### config.mk
export PLATFORM = asap7
export DESIGN_NAME = serial_subtractor_flat
export DESIGN_NICKNAME = d
export VERILOG_FILES = /design/src/rtl/serial_subtractor_if.sv /design/src/rtl/serial_subtractor.sv /design/src/flat_wrapper.sv
export SDC_FILE = /design/constraint.sdc
export NUM_CORES = 1
export LEC_CHECK = 0
export ABC_AREA = 0
export BUFFER_PORTS_ARGS = -buffer_cell BUFx2_ASAP7_75t_R
export CORE_MARGIN = 3
export CORE_UTILIZATION = 30
export CORNER = TC
export CTS_CLUSTER_SIZE = 16
export DETAILED_ROUTE_END_ITERATION = 10
export PLACE_DENSITY = 0.57
export SETUP_SLACK_MARGIN = 2.0
export SYNTH_ARGS = -nofsm -noshare
export SYNTH_HDL_FRONTEND = slang
export SYNTH_SLANG_ARGS = --single-unit
export TNS_END_PERCENT = 30
### constraint.sdc
# times in ps, capacitances in fF
create_clock -name clk -period 280 [get_ports clk]
set_input_delay 70 -clock clk [delete_from_list [all_inputs] [get_ports clk]]
set_output_delay 70 -clock clk [all_outputs]
set_load 2 [all_outputs]
### src/rtl/serial_subtractor_if.sv
// rtl/serial_subtractor_if.sv - request/result bundle for the bit-serial subtractor
interface serial_subtractor_if #(
  parameter int WIDTH = 8
);
  logic             start;
  logic [WIDTH-1:0] a;
  logic [WIDTH-1:0] b;
  logic             bin;
  logic             busy;
  logic             done;
  logic [WIDTH-1:0] diff;
  logic             bout;
  logic             ovf;

  modport master (
    output start, a, b, bin,
    input  busy, done, diff, bout, ovf
  );

  modport slave (
    input  start, a, b, bin,
    output busy, done, diff, bout, ovf
  );
endinterface

### src/rtl/serial_subtractor.sv
// rtl/serial_subtractor.sv - bit-serial a - b - bin, LSB first, one full-subtractor cell
module serial_subtractor #(
  parameter int WIDTH = 8
) (
  input  logic               clk,
  input  logic               rst_n,
  serial_subtractor_if.slave bus
);
  localparam int CW = (WIDTH > 1) ? $clog2(WIDTH) : 1;
  localparam logic [CW-1:0] LAST   = CW'(WIDTH - 1);
  localparam logic [CW-1:0] PENULT = CW'((WIDTH > 1) ? WIDTH - 2 : 0);

  typedef enum logic [1:0] {IDLE, RUN, DONE} state_t;

  state_t           state;
  state_t           state_nx;
  logic [WIDTH-1:0] a_sh;
  logic [WIDTH-1:0] b_sh;
  logic [WIDTH-1:0] r_sh;
  logic             br;
  logic             msb_br;
  logic [CW-1:0]    cnt;
  logic [WIDTH-1:0] diff_q;
  logic             bout_q;
  logic             ovf_q;
  logic             busy_c;
  logic             done_c;

  logic             a0;
  logic             b0;
  logic             d;
  logic             br_nx;
  logic [WIDTH:0]   r_cat;
  logic [WIDTH-1:0] r_nx;

  always_comb begin
    a0    = a_sh[0];
    b0    = b_sh[0];
    d     = a0 ^ b0 ^ br;
    br_nx = (~a0 & b0) | (~(a0 ^ b0) & br);
    r_cat = {d, r_sh};
    r_nx  = r_cat[WIDTH:1];
  end

  always_ff @(posedge clk or negedge rst_n) begin
    if (!rst_n) state <= IDLE;
    else        state <= state_nx;
  end

  always_comb begin
    state_nx = state;
    busy_c   = 1'b0;
    done_c   = 1'b0;
    case (state)
      IDLE: if (bus.start) state_nx = RUN;
      RUN: begin
        busy_c = 1'b1;
        if (cnt == LAST) state_nx = DONE;
      end
      DONE: begin
        done_c   = 1'b1;
        state_nx = IDLE;
      end
      default: state_nx = IDLE;
    endcase
  end

  // msb_br tracks the borrow into the MSB; for WIDTH=1 that is bin itself
  always_ff @(posedge clk or negedge rst_n) begin
    if (!rst_n) begin
      a_sh   <= '0;
      b_sh   <= '0;
      r_sh   <= '0;
      br     <= 1'b0;
      msb_br <= 1'b0;
      cnt    <= '0;
      diff_q <= '0;
      bout_q <= 1'b0;
      ovf_q  <= 1'b0;
    end else if (state == IDLE) begin
      if (bus.start) begin
        a_sh   <= bus.a;
        b_sh   <= bus.b;
        br     <= bus.bin;
        msb_br <= bus.bin;
        cnt    <= '0;
      end
    end else if (state == RUN) begin
      a_sh <= a_sh >> 1;
      b_sh <= b_sh >> 1;
      r_sh <= r_nx;
      br   <= br_nx;
      cnt  <= cnt + 1'b1;
      if (WIDTH > 1 && cnt == PENULT) msb_br <= br_nx;
      if (cnt == LAST) begin
        diff_q <= r_nx;
        bout_q <= br_nx;
        ovf_q  <= msb_br ^ br_nx;
      end
    end
  end

  assign bus.busy = busy_c;
  assign bus.done = done_c;
  assign bus.diff = diff_q;
  assign bus.bout = bout_q;
  assign bus.ovf  = ovf_q;
endmodule

### src/flat_wrapper.sv
// flat-port wrapper written by rule: the top's interface ports become plain ports
module serial_subtractor_flat 
#(
  parameter int WIDTH = 8
)
  (clk, rst_n, bus_start, bus_a, bus_b, bus_bin, bus_busy, bus_done, bus_diff, bus_bout, bus_ovf);
  serial_subtractor_if #(.WIDTH(WIDTH)) bus_i ();
  input  logic clk;
  input  logic rst_n;
  input wire logic [$bits(bus_i.start)-1:0] bus_start;
  input wire logic [$bits(bus_i.a)-1:0] bus_a;
  input wire logic [$bits(bus_i.b)-1:0] bus_b;
  input wire logic [$bits(bus_i.bin)-1:0] bus_bin;
  output wire logic [$bits(bus_i.busy)-1:0] bus_busy;
  output wire logic [$bits(bus_i.done)-1:0] bus_done;
  output wire logic [$bits(bus_i.diff)-1:0] bus_diff;
  output wire logic [$bits(bus_i.bout)-1:0] bus_bout;
  output wire logic [$bits(bus_i.ovf)-1:0] bus_ovf;
  assign bus_i.start = bus_start;
  assign bus_i.a = bus_a;
  assign bus_i.b = bus_b;
  assign bus_i.bin = bus_bin;
  assign bus_busy = bus_i.busy;
  assign bus_done = bus_i.done;
  assign bus_diff = bus_i.diff;
  assign bus_bout = bus_i.bout;
  assign bus_ovf = bus_i.ovf;
  serial_subtractor #(.WIDTH(WIDTH)) u_core (.clk(clk), .rst_n(rst_n), .bus(bus_i));
endmodule
==> metrics.cfg, run 1 <==
[final_layout]
final_util = 0.392
num_antenna_cells = 0
drive_above_1_share = 0.364
area_delta_synth_final_pct = 26.6
fill_cells = 492
fin_nets = 284

[logic_synthesis]
yosysWarningCount = 1
synth_area_sq_um = 28.3
synth_simple_gate_area_frac = 0.141
yosysTopAreaCell = DFFASRHQNx1
synth_xor_area_frac = 0.00567
async_flop_share = 1.00
synth.ff_latch_count = 40
synth_top_area_frac = 0.536
synth_seq_area_share = 0.536
synth_fa_ha_area_frac = 0.00721
synth_cells = 178
synth_comb_area_leader = compound AO/OA/AOI/OAI gates
synthTopCellsByArea = DFFASRHQNx1, AOI21x1, NAND2x1, OA211x2, OA21x2
dominantRegCellSynth = DFFASRHQNx1
synth_compound_area_frac = 0.235
synth_area_per_cell_sq_um = 0.159
synthDistinctLibCells = 28

[die]
rows = 35
die_h_microns = 15.7
top_level_ports = 32
initial_core_util = 0.310
die_area_sq_um = 247
fp.dieW_microns = 15.7
core_area_sq_um = 91.3

[worst_hold_path]
min_path_type = in -> reg
hold_path_end = u_core.a_sh[7]
worstHoldStart = bus_a[7]
whs_path_depth = 2

[pwr]
p_per_area_nw_per_um2 = 24600
seq_power_share = 0.389
p_int_uw = 553
p_comb_frac = 0.499
worst_ir_drop_vdd_mv = 4.25
clkPwrFrac = 0.112
p_switching_uw = 327
leakage_uw = 0.0233
swShare = 0.371

[global_route]
grt_pass1_wl_microns = 863
grt_max_degree = 41
grt_pass1_vias = 1754
grt_overflow = 0
grt_use_total = 0.0274

[clock_network]
clk_pin_slew_ps = 38
cts_sinks = 40
ctsHoldBuffers = 0
htree_levels = 2
cts-root-buf = BUFx2
cts_max_path_buffers = 2
cts_made_buffers = 5
cts_tree = built
clk_latency_ps = 54

[timing]
fin_tns_setup_ps = 0
setup_ws_ps = 9.63
fmax_mhz = 3700
slew_viol_final = 0
period_minus_slack_ps = 270
period_share = 0.966
clock_skew_ps = 5.28
worst_pin_slew_ps = 179
slew-limit-headroom = 0.441
hold_slack_ps = 33.0
rsz0062_at_grt = yes
setup-violations-final = 0
finalHoldViolations = 0

[routing]
vias = 1873
ant_nets = 0
drt_iter0_drc = 28
totalWireLength_microns = 548
viasPerCell = 5.61
drt-wirelength-per-cell_microns = 1.64
drc_errors = 0
firstDrtPassIters = 3

[setup_path]
cp.arrival_ps = 200
worst_setup_path_start_kind = register
required_ps = 210
timing.rr.end = u_core.bus.diff[7]
crit_fanout = 3
r2r_cells = 7
r2r_slack_ps = 16
critPathKind = reg -> out
crit-reg2reg-launch = u_core.state[1]
end_kind = output port

[status]
status = complete, no violations

[placement]
io_buffers = 31
pre_cts_ws_ps = 30.4
gp_congestion = 0.514
dp_hpwl_microns = 403

[job]
maxCapViolCount = 0

[flip-flops by register name (all words and copies together) (netlist names)]
name and cells:
u_core.a_sh 8, u_core.msb_br 1, u_core.b_sh 8, u_core.bus.ovf 1, u_core.br 1, u_core.r_sh 7
u_core.bus.bout 1, u_core.bus.diff 8, u_core.state 2, u_core.cnt 3
[kinds of logic (layout without fill, tap and decap cells)]
kind of cell               after synthesis  after routing
other                                    1             40
adders and majority gates                1              1
buffers and inverters                   32             79
DFF                                     40             40
and+or+nand+nor                         43             43
xor gates and xnor gates                 1              1
AOI/OAI and AO/OA                       60             60
[placed cells by master (no fill, tap or decap)]
master	netlist	layout
DFFASRHQNx1	40	40
OA211x2	16	16
OR3x1	3	3
BUFx2	2	34
AO21x1	5	5
AND3x1	7	7
OAI21x1	3	3
NAND2x2	1	1
AO21x2	1	1
AND2x2	2	1
AND2x4	1	2
BUFx3	4	16
INVx2	1	2
NOR2x1	2	2
AOI21x1	20	20
INVx1	21	19
NAND3x1	1	1
OR5x1	1	1
NAND2x1	24	24
AO32x1	2	2
FAx1	1	1
INVx3	1	3
XNOR2x2	1	1
BUFx6f	2	3
OA21x2	13	13
TIEHIx1	1	40
OR2x2	1	1
BUFx8	0	2
[power groups by stage]
stage	sequential (uW)	clock [uW]	combinational, uW
global placement	349	0	421
finish	342	98.9	439
detailed placement	350	0	422
global route	348	107	469
CTS	343	101	431
floorplan	348	0	350
[synth_stat cells, types with 2 or more instances]
cell type and count:
AND2x2 2, AND3x1 7, AO21x1 5, AO32x1 2
AOI21x1 20, BUFx2 2, BUFx3 4, BUFx6f 2
DFFASRHQNx1 40, INVx1 21, NAND2x1 24, NOR2x1 2
OA211x2 16, OA21x2 13, OAI21x1 3, OR3x1 3
[routing by layer]
metal  part of all wire  global-route usage  wire length, microns
M2                 0.39              0.0577                   212
M3                 0.46              0.0497                   250
M4                0.064             0.00938                    35
M5                0.089              0.0181                    49
M6                    0                   0                     0
M7                    0                   0                     0
[layout make-up]
type                    count  area, sq um  share of cell area
flip-flops and latches     40         15.2               0.423
multi-input cells         105         11.1               0.308
repair buffers             48         3.95               0.110
well taps                  70         2.04              0.0570
tie cells                  40         1.75              0.0488
inverters                  23         1.09              0.0305
clock buffers               7        0.714              0.0199
clock inverters             1       0.0729             0.00203
[worst max-delay path: stages, from the launching register on]
cell	delay (ps)
DFFASRHQNx1	72
BUFx3	29
INVx3	10
AND2x4	19
BUFx6f	15
[metrics by stage]
step	cells	total power, uW	instance area, sq um
floorplan	217	698	30.0
global placement	318	771	34.1
detailed placement	318	773	34.1
CTS	329	876	35.2
global route	334	924	35.8
finish	334	880	35.8
[timing repair]
item / 4_1_cts / 5_1_grt
setup endpoints to repair: 2 / 2
resized for setup: 5 / 4
setup buffers: 3 / 5
[worst max-delay path by stage]
stage                    start            endpoint  depth (start not counted)
2_1_floorplan    u_core.cnt[0]  u_core.bus.diff[7]                          6
3_5_place_dp     u_core.cnt[2]  u_core.bus.diff[7]                          5
6_report       u_core.state[1]            bus_done                          4
5_1_grt        u_core.state[1]            bus_busy                          4
4_1_cts        u_core.state[1]            bus_done                          4
3_3_place_gp     u_core.cnt[2]  u_core.bus.diff[7]                          5
Power figures use the tool's default switching activity.
==> inputs of run 2 (changes only) <==
--- a/config.mk
+++ b/config.mk
@@ -7,12 +7,15 @@
 export LEC_CHECK = 0
 export ABC_AREA = 0
 export BUFFER_PORTS_ARGS = -buffer_cell BUFx2_ASAP7_75t_R
+export CELL_PAD_IN_SITES_DETAIL_PLACEMENT = 2
+export CELL_PAD_IN_SITES_GLOBAL_PLACEMENT = 2
 export CORE_MARGIN = 3
 export CORE_UTILIZATION = 30
 export CORNER = TC
 export CTS_CLUSTER_SIZE = 16
 export DETAILED_ROUTE_END_ITERATION = 10
-export PLACE_DENSITY = 0.57
+export HOLD_SLACK_MARGIN = 2.0
+export PLACE_DENSITY = 0.73
 export SETUP_SLACK_MARGIN = 2.0
 export SYNTH_ARGS = -nofsm -noshare
 export SYNTH_HDL_FRONTEND = slang
==> metrics.cfg, run 2 (same netlist as run 1, synthesis figures left out) <==
[status]
status = complete, no violations

[global_route]
grt_max_degree = 41  ; unchanged
grt_pass1_wl_microns = 951  ; +10%
grt_use_total = 0.0300  ; +0.00257
grt_pass1_vias = 1873  ; +6.8%
grt_overflow = 0  ; unchanged

[pwr]
leakage_uw = 0.0230  ; -1.5%
seq_power_share = 0.392  ; +0.003
p_int_uw = 543  ; -1.8%
p_comb_frac = 0.500  ; about the same
power.total_uw = 875  ; -0.65%
worst_ir_drop_vdd_mv = 4.49  ; +5.7%
p_per_area_nw_per_um2 = 24600  ; about the same
clkPwrFrac = 0.107  ; -0.005
swShare = 0.379  ; +0.00731
p_switching_uw = 331  ; +1.3%

[timing]
setup-violations-final = 0  ; unchanged
period_minus_slack_ps = 273  ; +2.22 ps
rsz0062_at_grt = yes
finalHoldViolations = 0  ; unchanged
worst_pin_slew_ps = 184  ; +5.17 ps
clock_skew_ps = 5.69  ; +0.405 ps
slew-limit-headroom = 0.425  ; -0.0162
slew_viol_final = 0  ; unchanged
period_share = 0.974  ; +0.00793
fmax_mhz = 3670  ; -0.81%

[final_layout]
final_util = 0.389  ; -0.00287
final_cell_mix = DFFASRHQNx1, TIEHIx1, BUFx2
stdcell_count = 331  ; -0.90%
drive_above_1_share = 0.356  ; -0.00731
area_delta_synth_final_pct = 25.7
fin_nets = 281  ; -1.1%
num_antenna_cells = 0  ; unchanged

[clock_network]
cts_sinks = 40  ; unchanged
clk_pin_slew_ps = 37  ; about the same
htree_levels = 2  ; unchanged
clk_latency_ps = 55  ; about the same
cts-root-buf = BUFx2
cts_max_path_buffers = 2  ; unchanged
cts_tree = built
cts_made_buffers = 5  ; unchanged

[die]
top_level_ports = 32  ; unchanged
die_area_sq_um = 247  ; unchanged
fp.dieW_microns = 15.7  ; unchanged
initial_core_util = 0.310  ; unchanged
die_h_microns = 15.7  ; unchanged
rows = 35  ; unchanged
core_area_sq_um = 91.3  ; unchanged

[worst_hold_path]
min_path_type = in -> reg

[setup_path]
crit_fanout = 3  ; unchanged
cp.depth = 4  ; unchanged
critical_path.top_delay_family = flip-flops
end_kind = output port
max_stage_delay_ps = 76  ; +4 ps
crit-reg2reg-launch = u_core.state[1]
required_ps = 210  ; about the same
critPathLaunch = u_core.state[1]
r2r_slack_ps = 21  ; +6 ps
crit_buf_inv = 3  ; unchanged
critPathKind = reg -> out
slowest_stage = DFFASRHQNx1
endpoint = bus_done
worst_setup_path_start_kind = register
cp.arrival_ps = 203  ; +2 ps
r2r_cells = 7  ; unchanged
path_cells = BUFx3, INVx3, AND2x4, BUFx6f
timing.rr.end = u_core.bus.diff[7]

[placement]
gp_congestion = 0.495  ; -3.8%
io_buffers = 31  ; unchanged
dp_cells = 316  ; -0.63%
dp_hpwl_microns = 444  ; +10%

[job]
maxCapViolCount = 0  ; unchanged

[routing]
drt-wirelength-per-cell_microns = 1.79  ; +8.8%
vias = 1856  ; -0.91%
drt_iter0_drc = 30  ; +7.1%
drc_errors = 0  ; unchanged
ant_nets = 0  ; unchanged
viasPerCell = 5.61  ; about the same
firstDrtPassIters = 2  ; -1
totalWireLength_microns = 591  ; +7.8%

## run 2: cell types whose count changed in the layout (fill, tap and decap cells not counted), sizes merged
cell	previous run	this run
BUF	55	52
## run 2: power by group through the flow
stage | clock network (uW) | logic (uW) | registers, uW
2_1_floorplan | 0 | 350 | 348
3_3_place_gp | 0 | 419 | 351
3_5_place_dp | 0 | 423 | 352
4_1_cts | 96.7 | 434 | 343
5_1_grt | 102 | 467 | 349
6_report | 93.8 | 438 | 343
## run 2: routing by layer
metal / vias up / global-route usage / routed length, microns
M1: 716 / - / -
M2: 1047 / 0.0584 / 213
M3: 62 / 0.0564 / 281
M4: 31 / 0.0108 / 35
M5: 0 / 0.0220 / 61
M6: 0 / 0 / 0
M7: - / 0 / 0
## run 2: repair_timing
| item | 4_1_cts | 5_1_grt |
|---|---|---|
| hold buffers | 0 | 0 |
| setup buffers | 4 | 3 |
| setup endpoints to repair | 2 | 2 |
| resized for setup | 6 | 5 |
| endpoints found under the hold margin | 0 | 0 |
| pin swaps | 0 | 0 |
## run 2: worst min-delay path by stage
stage | cells past startpoint | to | start
floorplan | 0 | u_core.a_sh[0] | rst_n
global placement | 1 | u_core.a_sh[3] | u_core.a_sh[3]
detailed placement | 1 | u_core.a_sh[2] | u_core.a_sh[2]
CTS | 2 | u_core.a_sh[7] | bus_a[7]
global route | 2 | u_core.a_sh[7] | bus_a[7]
finish | 2 | u_core.a_sh[7] | bus_a[7]
## run 2: cell type report
type                    instances  area (sq um)
fillers                       536          55.8
repair buffers                 45          3.75
inverters                      23          1.11
flip-flops and latches         40          15.2
tie cells                      40          1.75
multi-input cells             105          11.1
clock inverters                 1        0.0729
clock buffers                   7         0.642
well taps                      70          2.04
## run 2: through the flow
| step | area [sq um] | worst slack [ps] | hold WS, ps | setup TNS [ps] |
|---|---|---|---|---|
| 2_1_floorplan | 30.0 | 43.8 | 48.8 | 0 |
| 3_3_place_gp | 33.9 | 28.8 | 56.9 | 0 |
| 3_5_place_dp | 33.9 | 27.4 | 57.3 | 0 |
| 4_1_cts | 35.2 | 1.80 | 31.8 | 0 |
| 5_1_grt | 35.6 | -3.84 | 29.2 | -6.19 |
| 6_report | 35.6 | 7.41 | 34.4 | 0 |
